### src/rtl/if_fetch_unit_if.sv
// Fetch-stage bus bundle.
// Purpose : groups the instruction-memory, decode-handshake and redirect
//           signals of if_fetch_unit into one port.
// Signals : imem_req/imem_addr      read request to instruction memory
//           imem_rvalid/imem_rdata  in-order read response
//           instr_valid/instr_ready/instr_out/instr_pc  handshake to IF/ID
//           redirect_sel/br_pc/cond_addr26/cond_addr19/br_reg_target
//                                   branch redirect from decode/execute
// Modports: master = fetch unit, slave = memory/decode/branch side.
interface if_fetch_unit_if;
   logic        imem_req;
   logic [63:0] imem_addr;
   logic        imem_rvalid;
   logic [31:0] imem_rdata;
   logic        instr_valid;
   logic        instr_ready;
   logic [31:0] instr_out;
   logic [63:0] instr_pc;
   logic [1:0]  redirect_sel;
   logic [63:0] br_pc;
   logic [25:0] cond_addr26;
   logic [18:0] cond_addr19;
   logic [63:0] br_reg_target;

   modport master (
      output imem_req, imem_addr, instr_valid, instr_out, instr_pc,
      input  imem_rvalid, imem_rdata, instr_ready, redirect_sel, br_pc,
             cond_addr26, cond_addr19, br_reg_target
   );

   modport slave (
      input  imem_req, imem_addr, instr_valid, instr_out, instr_pc,
      output imem_rvalid, imem_rdata, instr_ready, redirect_sel, br_pc,
             cond_addr26, cond_addr19, br_reg_target
   );
endinterface

### src/rtl/if_fetch_unit.sv
// LEGv8 instruction fetch stage.
// Purpose : holds the PC, issues single-outstanding reads to instruction
//           memory, buffers returned words (with their PC) in a 2-entry
//           FIFO and presents them to decode over valid/ready. Computes
//           branch redirect targets and flushes wrong-path state.
// Ports   : clk, reset (synchronous, active-high)
//           bus (if_fetch_unit_if.master) - memory, decode and redirect
//
// state      | meaning
// -----------+--------------------------------------------------------
// RUN        | normal fetch, requests may issue
// FLUSH_WAIT | redirected while a read was in flight; drop its response
module if_fetch_unit #(
   parameter logic [63:0] RESET_PC  = 64'h0,
   parameter logic [31:0] NOP_INSTR = 32'hFFFF_FFFF
) (
   input logic             clk,
   input logic             reset,
   if_fetch_unit_if.master bus
);
   typedef enum logic {RUN = 1'b0, FLUSH_WAIT = 1'b1} state_t;

   state_t      state, state_nxt;
   logic [63:0] pc, req_pc, target;
   logic        outstanding;
   logic [31:0] fifo_instr [2];
   logic [63:0] fifo_pc [2];
   logic        wr_ptr, rd_ptr;
   logic [1:0]  count;
   logic        redirect, rsp, push, pop, issue, instr_valid;
   logic [2:0]  occupancy;

   assign redirect    = bus.redirect_sel != 2'b00;
   assign rsp         = outstanding && bus.imem_rvalid;
   assign instr_valid = count != 2'd0;
   assign pop         = instr_valid && bus.instr_ready;
   assign push        = (state == RUN) && !redirect && rsp;

   // Slots committed after this cycle: FIFO after the pop plus the word in
   // flight (which lands this cycle if rvalid is up). Counting the pop keeps
   // one instruction per cycle; counting the in-flight word keeps a push
   // from ever reaching a full FIFO.
   assign occupancy = {1'b0, count} - {2'b00, pop} + {2'b00, outstanding};

   always_comb begin
      target = pc;
      case (bus.redirect_sel)
         2'b01:   target = bus.br_pc + {{36{bus.cond_addr26[25]}}, bus.cond_addr26, 2'b00};
         2'b11:   target = bus.br_pc + {{43{bus.cond_addr19[18]}}, bus.cond_addr19, 2'b00};
         2'b10:   target = bus.br_reg_target;
         default: target = pc;
      endcase
   end

   always_ff @(posedge clk) begin
      if (reset) state <= RUN;
      else       state <= state_nxt;
   end

   always_comb begin
      state_nxt = state;
      if (redirect || state == FLUSH_WAIT)
         state_nxt = (outstanding && !bus.imem_rvalid) ? FLUSH_WAIT : RUN;
   end

   always_comb begin
      issue = 1'b0;
      if (state == RUN && !reset && !redirect &&
          (!outstanding || bus.imem_rvalid) && occupancy < 3'd2)
         issue = 1'b1;
   end

   assign bus.imem_req  = issue;
   assign bus.imem_addr = pc;

   always_ff @(posedge clk) begin
      if (reset) begin
         pc          <= RESET_PC;
         req_pc      <= 64'h0;
         outstanding <= 1'b0;
         count       <= 2'd0;
         wr_ptr      <= 1'b0;
         rd_ptr      <= 1'b0;
      end else if (redirect) begin
         pc          <= target;
         // a response arriving now is the stale one; otherwise it is still due
         outstanding <= outstanding && !bus.imem_rvalid;
         count       <= 2'd0;
         wr_ptr      <= 1'b0;
         rd_ptr      <= 1'b0;
      end else begin
         if (issue) begin
            pc     <= pc + 64'd4;
            req_pc <= pc;
         end
         if (issue)                outstanding <= 1'b1;
         else if (bus.imem_rvalid) outstanding <= 1'b0;
         if (push) wr_ptr <= ~wr_ptr;
         if (pop)  rd_ptr <= ~rd_ptr;
         count <= count + {1'b0, push} - {1'b0, pop};
      end
   end

   always_ff @(posedge clk) begin
      if (push) begin
         fifo_instr[wr_ptr] <= bus.imem_rdata;
         fifo_pc[wr_ptr]    <= req_pc;
      end
   end

   assign bus.instr_valid = instr_valid;
   assign bus.instr_out   = instr_valid ? fifo_instr[rd_ptr] : NOP_INSTR;
   assign bus.instr_pc    = instr_valid ? fifo_pc[rd_ptr] : 64'h0;
endmodule

### src/flat_wrapper.sv
// flat-port wrapper written by rule: the top's interface ports become plain ports
module if_fetch_unit_flat 
#(
   parameter logic [63:0] RESET_PC  = 64'h0,
   parameter logic [31:0] NOP_INSTR = 32'hFFFF_FFFF
)
  (clk, reset, bus_imem_req, bus_imem_addr, bus_instr_valid, bus_instr_out, bus_instr_pc, bus_imem_rvalid, bus_imem_rdata, bus_instr_ready, bus_redirect_sel, bus_br_pc, bus_cond_addr26, bus_cond_addr19, bus_br_reg_target);
  if_fetch_unit_if bus_i ();
  input logic clk;
  input logic reset;
  output wire logic [$bits(bus_i.imem_req)-1:0] bus_imem_req;
  output wire logic [$bits(bus_i.imem_addr)-1:0] bus_imem_addr;
  output wire logic [$bits(bus_i.instr_valid)-1:0] bus_instr_valid;
  output wire logic [$bits(bus_i.instr_out)-1:0] bus_instr_out;
  output wire logic [$bits(bus_i.instr_pc)-1:0] bus_instr_pc;
  input wire logic [$bits(bus_i.imem_rvalid)-1:0] bus_imem_rvalid;
  input wire logic [$bits(bus_i.imem_rdata)-1:0] bus_imem_rdata;
  input wire logic [$bits(bus_i.instr_ready)-1:0] bus_instr_ready;
  input wire logic [$bits(bus_i.redirect_sel)-1:0] bus_redirect_sel;
  input wire logic [$bits(bus_i.br_pc)-1:0] bus_br_pc;
  input wire logic [$bits(bus_i.cond_addr26)-1:0] bus_cond_addr26;
  input wire logic [$bits(bus_i.cond_addr19)-1:0] bus_cond_addr19;
  input wire logic [$bits(bus_i.br_reg_target)-1:0] bus_br_reg_target;
  assign bus_imem_req = bus_i.imem_req;
  assign bus_imem_addr = bus_i.imem_addr;
  assign bus_instr_valid = bus_i.instr_valid;
  assign bus_instr_out = bus_i.instr_out;
  assign bus_instr_pc = bus_i.instr_pc;
  assign bus_i.imem_rvalid = bus_imem_rvalid;
  assign bus_i.imem_rdata = bus_imem_rdata;
  assign bus_i.instr_ready = bus_instr_ready;
  assign bus_i.redirect_sel = bus_redirect_sel;
  assign bus_i.br_pc = bus_br_pc;
  assign bus_i.cond_addr26 = bus_cond_addr26;
  assign bus_i.cond_addr19 = bus_cond_addr19;
  assign bus_i.br_reg_target = bus_br_reg_target;
  if_fetch_unit #(.RESET_PC(RESET_PC), .NOP_INSTR(NOP_INSTR)) u_core (.clk(clk), .reset(reset), .bus(bus_i));
endmodule
### config.mk
export PLATFORM = asap7
export DESIGN_NAME = if_fetch_unit_flat
export DESIGN_NICKNAME = d
export VERILOG_FILES = /design/src/rtl/if_fetch_unit_if.sv /design/src/rtl/if_fetch_unit.sv /design/src/flat_wrapper.sv
export SDC_FILE = /design/constraint.sdc
export NUM_CORES = 1
export LEC_CHECK = 0
export BUFFER_PORTS_ARGS = -buffer_cell BUFx2_ASAP7_75t_R
export CAP_MARGIN = 20
export CORE_ASPECT_RATIO = 1.25
export CORE_UTILIZATION = 53
export CORNER = BC
export CTS_CLUSTER_SIZE = 14
export DETAILED_ROUTE_END_ITERATION = 6
export HOLD_SLACK_MARGIN = 12.0
export PLACE_DENSITY = 0.8
export SLEW_MARGIN = 10
export SYNTH_ARGS = -nofsm -noshare
export SYNTH_HDL_FRONTEND = slang
export SYNTH_SLANG_ARGS = --single-unit
### constraint.sdc
# times in ps, capacitances in fF
create_clock -name clk -period 342 [get_ports clk]
set_clock_uncertainty 15 [all_clocks]
set_input_delay 51.3 -clock clk [delete_from_list [all_inputs] [get_ports clk]]
set_output_delay 51.3 -clock clk [all_outputs]
set_load 2 [all_outputs]
==> summary.txt, run 1 <==
Logic synthesis
  – Ys flop type: DFFHQNx1
  – Top cells by area, synth: DFFHQNx1 32%, NAND2x1 7.7%, AO21x1 7.3%, OA211x2 6.8%, XNOR2x2 4.9%
  – Post-synth cell types: 39
  – Post-synth ARST share: 0%
  – Area leader, netlist: DFFHQNx1
  – Synth Instances: between 2000 and 2500
  – Most instantiated cells after synthesis: 327 x DFFHQNx1, 267 x NAND2x1, 251 x AO21x1
  – Syn_area_per_cell: 0.123 sq um
  – Synthesized cell area: ~300 sq um
  – Synth warnings: 1
  – FF+latch count, synth: between 300 and 400
  – Synth Net Count: around 2700
  – Post-synth top area share: 31.6%
  – Top-count cell post-synth: DFFHQNx1
  – Seq/Total Area, Yosys: 31.6%

Floorplan
  – Die W: between 20 and 25 um
  – IO Count: 373
  – Cell Rows: 98
  – Core area: 563 sq um
  – Height of the chip: 28.7 um
  – Initial Util: around 54%
  – Full die area: 669 sq um

Layout
  – Diodes inserted: 0
  – Area of the multi-input gates: 185 sq um
  – Area Overhead vs Synth: 24.3%
  – FF/Latch Area: 95.4 sq um
  – Finished Layout Cells: 3369
  – Layout Utilization: 66.6%
  – Share of post-route cells with drive strength above 1: between 40% and 50%
  – Nets@finish: roughly 3400
  – Fillers: 2691

Critical path
  – Worst r2r src: u_core.bus.imem_addr[4]
  – Worst flop-to-flop path endpoint: u_core.bus.imem_addr[60]
  – Critical Path End: u_core.bus.imem_addr[60]
  – R2R setup slack: -22 ps
  – Crit path launch: u_core.bus.imem_addr[4]
  – Cells on worst reg2reg path: 11
  – CP Capture Type: flip-flop
  – Critical Path RT: 395 ps
  – Cell count along the critical path: 11
  – Delay-heaviest family, CP: simple AND/OR/NAND/NOR gates
  – Buf/Inv on CP: 0
  – Crit-path cells: OR3x2, OR5x1, OR3x1, OR3x2, OR3x2, OR2x2, OR5x1, OR5x1, AO21x1, AO21x1, OA211x2
  – Max stage delay cell, worst path: OR5x1
  – CP Class: reg2reg
  – CP arrival: 417 ps
  – CP Max Fanout: 5
  – Startpoint types: flip-flop
  – Worst path max stage delay: ~38 ps

Routing
  – M3 WL post-DR: about 4000 um
  – DRT M2 WL: roughly 2700 um
  – DR iter-0 viols: about 860
  – Routed WL: 8150 um
  – M4 Wirelength: 1080 um
  – DRT Pass-1 Iters: 6
  – Number of vias per cell: 7.81
  – Routed length per instance: 2.42 um
  – Post-route ant nets: 0
  – Via Count: around 26000
  – DRC errors left: 0

CTS
  – Clock-pin transition on the worst setup and hold timing paths: ~11 ps
  – CTS buffer count: 27
  – Latest clock arrival within the worst-skew pair: 73 ps
  – CTS tree: done
  – Clk sinks: 327
  – Root buf cell: BUFx8
  – Max Buffers Root-to-Sink: 3
  – H-tree levels: 1

STA
  – Final Hold Slack: 13.6 ps
  – Final hold viol count: 0
  – Fmax: 2750 MHz
  – Slew margin rel.: 51.6%
  – Max Slew Vio Count: 0
  – PnR worst setup slack: -21.9 ps
  – RSZ-0062 raised after global routing: true
  – # setup viols final: 23
  – Fin crit period: ~360 ps
  – Final Cycle Share: 106%
  – Worst-Margin Slew: between 150 and 200 ps

Global route
  – Gr ovfl total: 0
  – Grt M3 use: 29.5%
  – Gr usage total: 14.1%
  – GR Util M2: approximately a third
  – Largest net degree at the start of global routing: 86
  – Via count of the first global-routing pass: between 20000 and 25000
  – Global-route wire length before repair: between 10000 and 15000 um
  – Global route hottest layer: M2
  – M4 usage: 3.24%

Pwr
  – Max rail drop VDD: between 8 and 9 mV
  – Pwr Density: 12200 nW/um^2
  – P_leak: around 270 nW
  – Overall power: 4.55 mW

Placed design
  – DP HPWL: 6070 um
  – Placed cells: just over 3000
  – Port bufs: 372
  – Dpl ws: -42.1 ps
  – Routability Congestion: around 0.6

Outcome
  – Failing checks: setup timing
  – Status: finished, violations left

Job
  – # Max-Cap Violations: 0

Min path
  – Worst min path class: in2reg
[cell families after synthesis]
logic type | after synthesis | synth area share [%]
buffers and inverters | 373 | 7.30
xor gates and xnor gates | 129 | 6.87
and+or+nand+nor | 785 | 23.5
AOI/OAI and AO/OA | 817 | 30.0
DFF | 327 | 31.6
adders and majority gates | 17 | 0.740
[worst register-to-register path, stage delays in order (launching register included)]
cell,delay [ps]
DFFHQNx1,38
OR3x2,29
OR5x1,38
OR3x1,28
OR3x2,33
OR3x2,28
OR2x2,18
OR5x1,36
OR5x1,39
AO21x1,17
AO21x1,14
OA211x2,25
[power by group]
group	total (mW)	switching (mW)	internal, mW
Sequential	1.91	0.164	1.75
Clock	1.28	0.547	0.733
Combinational	1.37	0.572	0.794
[cells in the final DEF, fill, tap and decap left out, drive strengths merged, types with 3 or more instances in the layout]
cell	n
BUF	917
DFFHQN	327
NAND2	267
AO21	251
INV	180
OA211	175
OA21	137
AND3	126
AND2	110
XNOR2	93
AOI21	92
NOR2	83
OR3	51
AO221	46
AO32	45
OR4	43
AND4	41
OR2	41
XOR2	36
OAI21	20
MAJ	17
OR5	16
AO22	10
AOI211	10
AO211	8
AO31	6
AOI22	5
AND5	4
AO222	4
OAI22	3
[registers in the layout, indices dropped and copies added, names as in the netlist, named ones only]
signal,count
u_core.fifo_pc,128
u_core.bus.imem_addr,64
u_core.fifo_instr,64
u_core.req_pc,64
u_core.count,2
u_core.outstanding,1
u_core.rd_ptr,1
u_core.state,1
u_core.wr_ptr,1
[per-layer routing]
layer	vias to the layer above	share of wire (%)
M7	-	0
M6	0	0
M5	2	3.9
M4	291	13
M3	2063	49
M2	13900	33
M1	10100	-
[worst min path at each step]
stage	startpoint	endpoint	cells past startpoint
4_1_cts	bus_imem_rdata[0]	u_core.fifo_instr[1][0]	5
3_5_place_dp	u_core.fifo_pc[0][60]	u_core.fifo_pc[0][60]	1
3_3_place_gp	u_core.fifo_pc[0][37]	u_core.fifo_pc[0][37]	1
5_1_grt	bus_br_reg_target[31]	u_core.bus.imem_addr[31]	4
2_1_floorplan	u_core.fifo_pc[0][0]	u_core.fifo_pc[0][0]	1
6_report	bus_br_reg_target[31]	u_core.bus.imem_addr[31]	4
[cell type report]
cell class	instances	area share, %
flip-flops and latches	327	25.5
inverters	179	2.10
clock inverters	2	0.132
well taps	196	1.53
multi-input cells	1748	49.3
clock buffers	38	2.41
repair buffers	879	19.1
[through the flow]
step	setup TNS (ps)	instance area (sq um)
after floorplan	-305	303
after global placement	-1332	347
after detailed placement	-1575	347
after CTS	-145	373
after global routing	-317	375
final	-212	375
[what timing repair did]
| action | 4_1_cts | 5_1_grt |
|---|---|---|
| endpoints found under the setup margin | 20 | 29 |
| hold buffers | 218 | 2 |
| setup buffers | 7 | 12 |
| pin swaps | 16 | 20 |
| gates resized for setup | 4 | 8 |
| hold endpoints to repair | 110 | 2 |
Note: power is estimated with default switching activity, not from simulation.
==> run 2: changes to the inputs <==
--- a/config.mk
+++ b/config.mk
@@ -7,13 +7,15 @@
 export LEC_CHECK = 0
 export BUFFER_PORTS_ARGS = -buffer_cell BUFx2_ASAP7_75t_R
 export CAP_MARGIN = 20
+export CELL_PAD_IN_SITES_DETAIL_PLACEMENT = 1
+export CELL_PAD_IN_SITES_GLOBAL_PLACEMENT = 1
 export CORE_ASPECT_RATIO = 1.25
-export CORE_UTILIZATION = 53
+export CORE_UTILIZATION = 41
 export CORNER = BC
 export CTS_CLUSTER_SIZE = 14
 export DETAILED_ROUTE_END_ITERATION = 6
 export HOLD_SLACK_MARGIN = 12.0
-export PLACE_DENSITY = 0.8
+export PLACE_DENSITY_LB_ADDON = 0.1
 export SLEW_MARGIN = 10
 export SYNTH_ARGS = -nofsm -noshare
 export SYNTH_HDL_FRONTEND = slang
==> summary.txt, run 2 (synthesized netlist as in run 1, its figures left out) <==
Outcome
  – Status: finished, violations left (unchanged)
  – Failing checks: setup timing (unchanged)

Routing
  – M4 Wirelength: 781 um (was 1080 um)
  – Routed length per instance: 2.70 um (was 2.42 um)
  – Via Count: 26300 (about the same)
  – DRC errors left: 0 (unchanged)
  – M3 WL post-DR: 4550 um (was 4030 um)
  – DR iter-0 viols: 554 (was 863)
  – Routed WL: 9190 um (was 8150 um)
  – Number of vias per cell: 7.72 (was 7.81)
  – Post-route ant nets: 0 (unchanged)
  – DRT M2 WL: 3550 um (was 2720 um)
  – DRT Pass-1 Iters: 7 (was 6)

Critical path
  – Crit-path most repeated cell: OR3x1
  – Startpoint types: flip-flop (unchanged)
  – Worst flop-to-flop path endpoint: u_core.bus.imem_addr[63] (was u_core.bus.imem_addr[60])
  – Crit-path cells: OR4x1, OR5x1, OR3x1, OR3x2, OR3x1, OR5x1, OR3x1, OR2x2, XNOR2x1, AO221x1, AO32x1 (was OR3x2, OR5x1, OR3x1, OR3x2, OR3x2, OR2x2, OR5x1, OR5x1, AO21x1, AO21x1, OA211x2)
  – Cells on worst reg2reg path: 11 (unchanged)
  – CP Capture Type: flip-flop (unchanged)
  – Max stage delay cell, worst path: OR5x1 (unchanged)
  – CP Class: reg2reg (unchanged)
  – CP Max Fanout: 4 (was 5)
  – Critical Path RT: 392 ps (was 395 ps)
  – R2R setup slack: -26 ps (was -22 ps)
  – CP arrival: 418 ps (was 417 ps)
  – Worst r2r src: u_core.bus.imem_addr[10] (was u_core.bus.imem_addr[4])
  – Worst path max stage delay: 38 ps (about the same)

Job
  – # Max-Cap Violations: 0 (unchanged)

STA
  – RSZ-0062 raised after global routing: true (unchanged)
  – # setup viols final: 16 (was 23)
  – Fin crit period: 368 ps (was 364 ps)
  – Fmax: 2720 MHz (was 2750 MHz)
  – Max Slew Vio Count: 0 (unchanged)
  – Slew margin rel.: 48.2% (was 51.6%)
  – Final Cycle Share: 108% (was 106%)
  – Final Hold Slack: 15.9 ps (was 13.6 ps)
  – Worst-Margin Slew: 166 ps (was 155 ps)
  – Setup tns final: -197 ps (was -212 ps)
  – Final hold viol count: 0 (unchanged)
  – PnR worst setup slack: -25.8 ps (was -21.9 ps)

Layout
  – Most common cell after layout, fill and taps aside: BUFx2 (unchanged)
  – Diodes inserted: 0 (unchanged)
  – Max FFs per register: 128 (unchanged)
  – Area Overhead vs Synth: 24.7% (was 24.3%)
  – Biggest register: u_core.fifo_pc (unchanged)
  – Most frequent cells in the layout: 613 x BUFx2, 323 x DFFHQNx1, 265 x NAND2x1 (was 602 x BUFx2, 324 x DFFHQNx1, 264 x NAND2x1)
  – Nets@finish: 3383 (was 3373)
  – Layout Utilization: 51.8% (was 66.6%)
  – Share of post-route cells with drive strength above 1: 49.7% (was 49.6%)

Min path
  – Worst min path class: in2reg (unchanged)
  – Hold path depth: 4 (unchanged)
  – Hold path start: bus_br_reg_target[14] (was bus_br_reg_target[31])
  – Hold EP: u_core.bus.imem_addr[14] (was u_core.bus.imem_addr[31])

Floorplan
  – Die W: 26.3 um (was 23.3 um)
  – Cell Rows: 111 (was 98)
  – Core area: 725 sq um (was 563 sq um)
  – IO Count: 373 (unchanged)
  – Initial Util: 41.6% (was 53.5%)
  – Full die area: 848 sq um (was 669 sq um)
  – Height of the chip: 32.3 um (was 28.7 um)

Placed design
  – Port bufs: 372 (unchanged)
  – Routability Congestion: 0.598 (was 0.587)
  – DP HPWL: 6960 um (was 6070 um)
  – Dpl ws: -44.0 ps (was -42.1 ps)

CTS
  – Max Buffers Root-to-Sink: 3 (unchanged)
  – Root buf cell: BUFx8 (unchanged)
  – H-tree levels: 1 (unchanged)
  – CTS tree: done (unchanged)
  – CTS buffer count: 27 (unchanged)
  – Latest clock arrival within the worst-skew pair: 74 ps (was 73 ps)
  – Clock-pin transition on the worst setup and hold timing paths: 11 ps (about the same)
  – Clk sinks: 327 (unchanged)

Global route
  – Via count of the first global-routing pass: 25000 (was 24100)
  – Global-route wire length before repair: 13800 um (was 12400 um)
  – Gr ovfl total: 0 (unchanged)
  – Largest net degree at the start of global routing: 83 (was 86)
  – Gr usage total: 12.5% (was 14.1%)

Pwr
  – Max rail drop VDD: 6.53 mV (was 8.17 mV)
  – Pwr Density: 12100 nW/um^2 (was 12200 nW/um^2)
  – Overall power: 4.57 mW (was 4.55 mW)
  – P_leak: 264 nW (was 265 nW)
## run 2: final cells by class
class / instances / area (sq um)
fill: 5209 / 349
clock buffer: 38 / 9.03
multi-input combinational: 1749 / 185
inverter: 179 / 7.89
sequential: 327 / 95.4
tap: 222 / 6.47
clock inverter: 1 / 0.350
timing repair buffer: 888 / 71.8
## run 2: metrics by stage
step	cells	area, sq um
global placement	3119	348
finish	3404	376
CTS	3394	375
global route	3404	376
detailed placement	3119	348
floorplan	2448	303
## run 2: worst max-delay path by stage
stage                                        start                        to  depth (start not counted)
final                     u_core.bus.imem_addr[10]  u_core.bus.imem_addr[63]                         11
after global routing      u_core.bus.imem_addr[10]  u_core.bus.imem_addr[63]                         11
after CTS                  u_core.bus.imem_addr[8]  u_core.bus.imem_addr[60]                         12
after detailed placement       bus_redirect_sel[0]  u_core.bus.imem_addr[58]                         14
after global placement         bus_redirect_sel[0]  u_core.bus.imem_addr[58]                         14
after floorplan            u_core.bus.imem_addr[2]  u_core.bus.imem_addr[60]                         12
## run 2: repair_timing
item | CTS | global route
gates cloned | 0 | 1
resized for setup | 7 | 6
pin swaps | 17 | 30
setup buffers | 6 | 11
hold buffers | 230 | 0
setup endpoints to repair | 17 | 33
endpoints found under the hold margin | 112 | 0
## run 2: power breakdown
| group | total [mW] | leakage (nW) | switching [mW] | internal, mW |
|---|---|---|---|---|
| clock network | 1.27 | 8.88 | 0.546 | 0.726 |
| registers | 1.91 | 50.7 | 0.163 | 1.75 |
| logic | 1.39 | 205 | 0.582 | 0.803 |
## run 2: layer usage
metal | vias up | global-route usage, % | part of all wire [%]
M7 | - | 0 | 0
M6 | 0 | 0 | 0
M5 | 0 | 2.50 | 3.3
M4 | 244 | 2.63 | 8.5
M3 | 1452 | 26.9 | 50
M2 | 14500 | 28.4 | 39
M1 | 10100 | - | -
## run 2: worst max-delay path: cells and delay by family, from the launching register on
family                    cells  cell delay [ps]
AOI/OAI and AO/OA             2               43
and+or+nand+nor               8              245
xor gates and xnor gates      1               15
DFF                           1               38
==> run 3: changes to the inputs <==
--- a/config.mk
+++ b/config.mk
@@ -5,11 +5,12 @@
 export SDC_FILE = /design/constraint.sdc
 export NUM_CORES = 1
 export LEC_CHECK = 0
+export ABC_CLOCK_PERIOD_IN_PS = 342
 export BUFFER_PORTS_ARGS = -buffer_cell BUFx2_ASAP7_75t_R
 export CAP_MARGIN = 20
 export CELL_PAD_IN_SITES_DETAIL_PLACEMENT = 1
 export CELL_PAD_IN_SITES_GLOBAL_PLACEMENT = 1
-export CORE_ASPECT_RATIO = 1.25
+export CORE_ASPECT_RATIO = 1.5
 export CORE_UTILIZATION = 41
 export CORNER = BC
 export CTS_CLUSTER_SIZE = 14
@@ -20,3 +21,4 @@
 export SYNTH_ARGS = -nofsm -noshare
 export SYNTH_HDL_FRONTEND = slang
 export SYNTH_SLANG_ARGS = --single-unit
+export TNS_END_PERCENT = 50
==> summary.txt, run 3 (synthesized netlist as in run 1, its figures left out) <==
CTS
  – Clk sinks: 327 (unchanged)
  – CTS buffer count: 27 (unchanged)
  – Clock-pin transition on the worst setup and hold timing paths: 12 ps (was 11 ps)
  – Root buf cell: BUFx8 (unchanged)
  – Latest clock arrival within the worst-skew pair: 75 ps (was 74 ps)
  – CTS tree: done (unchanged)
  – H-tree levels: 1 (unchanged)
  – Max Buffers Root-to-Sink: 3 (unchanged)

Floorplan
  – Die W: 24.1 um (was 26.3 um)
  – Height of the chip: 35.2 um (was 32.3 um)
  – Initial Util: 41.4% (was 41.6%)
  – Core area: 728 sq um (was 725 sq um)
  – Full die area: 850 sq um (was 848 sq um)
  – Cell Rows: 122 (was 111)
  – IO Count: 373 (unchanged)

Critical path
  – Worst path max stage delay: 39 ps (was 38 ps)
  – CP Capture Type: flip-flop (unchanged)
  – Crit-path cells: OR3x1, OR5x1, OR3x1, OR3x2, OR3x2, OR2x2, OR5x1, OR5x1, AO21x1, AO21x1, OA211x2 (was OR4x1, OR5x1, OR3x1, OR3x2, OR3x1, OR5x1, OR3x1, OR2x2, XNOR2x1, AO221x1, AO32x1)
  – Max stage delay cell, worst path: OR5x1 (unchanged)
  – Startpoint types: flip-flop (unchanged)
  – Critical Path RT: 392 ps (about the same)
  – CP Max Fanout: 4 (unchanged)
  – CP arrival: 413 ps (was 418 ps)
  – Crit-path most repeated cell: OR5x1 (was OR3x1)
  – CP Class: reg2reg (unchanged)

STA
  – PnR worst setup slack: -21.0 ps (was -25.8 ps)
  – Final Cycle Share: 106% (was 108%)
  – Slew margin rel.: 58.5% (was 48.2%)
  – Final hold viol count: 0 (unchanged)
  – Fmax: 2750 MHz (was 2720 MHz)
  – Worst-Margin Slew: 133 ps (was 166 ps)
  – Max Slew Vio Count: 0 (unchanged)
  – # setup viols final: 15 (was 16)
  – Final Hold Slack: 15.4 ps (was 15.9 ps)
  – Fin crit period: 363 ps (was 368 ps)
  – RSZ-0062 raised after global routing: true (unchanged)

Min path
  – Worst min path class: in2reg (unchanged)

Layout
  – Max FFs per register: 128 (unchanged)
  – Biggest register: u_core.fifo_pc (unchanged)
  – Diodes inserted: 0 (unchanged)
  – Fillers: 5237 (was 5209)
  – Most frequent cells in the layout: 628 x BUFx2, 324 x DFFHQNx1, 264 x NAND2x1 (was 613 x BUFx2, 323 x DFFHQNx1, 265 x NAND2x1)
  – Nets@finish: 3399 (was 3383)
  – Area Overhead vs Synth: 25.5% (was 24.7%)
  – Share of post-route cells with drive strength above 1: 49.9% (was 49.7%)
  – Design area: 378 sq um (was 376 sq um)
  – Layout Utilization: 52.0% (was 51.8%)
  – Most common cell after layout, fill and taps aside: BUFx2 (unchanged)

Pwr
  – Overall power: 4.56 mW (was 4.57 mW)
  – Pwr Density: 12100 nW/um^2 (about the same)
  – P_leak: 266 nW (was 264 nW)
  – Max rail drop VDD: 9.71 mV (was 6.53 mV)

Routing
  – M4 Wirelength: 719 um (was 781 um)
  – DRT Pass-1 Iters: 4 (was 7)
  – DR top layer: M5 (unchanged)
  – Number of vias per cell: 7.59 (was 7.72)
  – Post-route ant nets: 0 (unchanged)
  – DRT M2 WL: 3590 um (was 3550 um)
  – Via Count: 26100 (was 26300)
  – DR iter-0 viols: 514 (was 554)
  – DRC errors left: 0 (unchanged)
  – Routed WL: 9110 um (was 9190 um)
  – Routed length per instance: 2.65 um (was 2.70 um)
  – M3 WL post-DR: 4530 um (was 4550 um)

Global route
  – Gr usage total: 12.4% (was 12.5%)
  – Via count of the first global-routing pass: 25000 (about the same)
  – Largest net degree at the start of global routing: 60 (was 83)
  – Global-route wire length before repair: 13700 um (was 13800 um)
  – Gr ovfl total: 0 (unchanged)

Placed design
  – DP HPWL: 6930 um (was 6960 um)
  – Dpl ws: -48.0 ps (was -44.0 ps)
  – Routability Congestion: 0.582 (was 0.598)
  – Port bufs: 372 (unchanged)
  – Post-Place Cell Area: 350 sq um (was 348 sq um)

Outcome
  – Failing checks: setup timing (unchanged)
  – Status: finished, violations left (unchanged)

Job
  – # Max-Cap Violations: 0 (unchanged)
## run 3: cell types whose count changed in the layout (fill, tap and decap cells not counted), moves of 2 or more
cell,change
BUFx3,-8
BUFx2,+15
OR2x6,-2
BUFx6f,+6
OR2x2,+2
BUFx4f,+3
## run 3: through the flow
| step | std cells | TNS, ps |
|---|---|---|
| finish | 3442 | -131 |
| global route | 3442 | -180 |
| CTS | 3435 | -144 |
| detailed placement | 3152 | -1599 |
| global placement | 3152 | -1478 |
| floorplan | 2448 | -318 |
## run 3: cell type report
| cell class | count | area (sq um) | share of cell area, % |
|---|---|---|---|
| Tap cell | 244 | 7.12 | 1.88 |
| Inverter | 179 | 7.86 | 2.08 |
| Sequential cell | 327 | 95.4 | 25.2 |
| Clock inverter | 1 | 0.350 | 0.0925 |
| Multi-Input combinational cell | 1748 | 185 | 48.8 |
| Clock buffer | 38 | 9.03 | 2.39 |
| Timing Repair Buffer | 905 | 73.9 | 19.5 |
## run 3: where the power goes
group	total (mW)	switching, mW	internal, mW
Sequential	1.91	0.162	1.75
Combinational	1.38	0.581	0.799
Clock	1.27	0.547	0.726
## run 3: worst max-delay path, delay by kind of cell, from the launching register on
kind	cells	cell delay [ps]
flip-flops	1	38
AND/OR/NAND/NOR	8	241
AO/OA/AOI/OAI	3	56
## run 3: what timing repair did
| item | in CTS | in global routing |
|---|---|---|
| cloned | 0 | 0 |
| setup buffers | 0 | 6 |
| resized for setup | 2 | 4 |
| endpoints found under the hold margin | 118 | 1 |
| pin swaps | 17 | 9 |
| hold buffers | 244 | 1 |
| endpoints found under the setup margin | 17 | 39 |
## run 3: final timing paths
path	from	endpoint	slack, ps	cells after the start
setup / recovery	u_core.bus.imem_addr[4]	u_core.bus.imem_addr[60]	-21	11
hold / removal	bus_br_reg_target[17]	u_core.bus.imem_addr[17]	15	4
setup reg to reg	u_core.bus.imem_addr[4]	u_core.bus.imem_addr[60]	-21	11
hold reg to reg	u_core.fifo_pc[0][4]	u_core.fifo_pc[0][4]	23	1
## run 3: per-layer routing
metal	up-vias	global-route usage, %
M6	0	0
M5	0	2.57
M3	1318	26.5
M7	-	0
M2	14500	28.3
M1	10100	-
M4	213	2.76
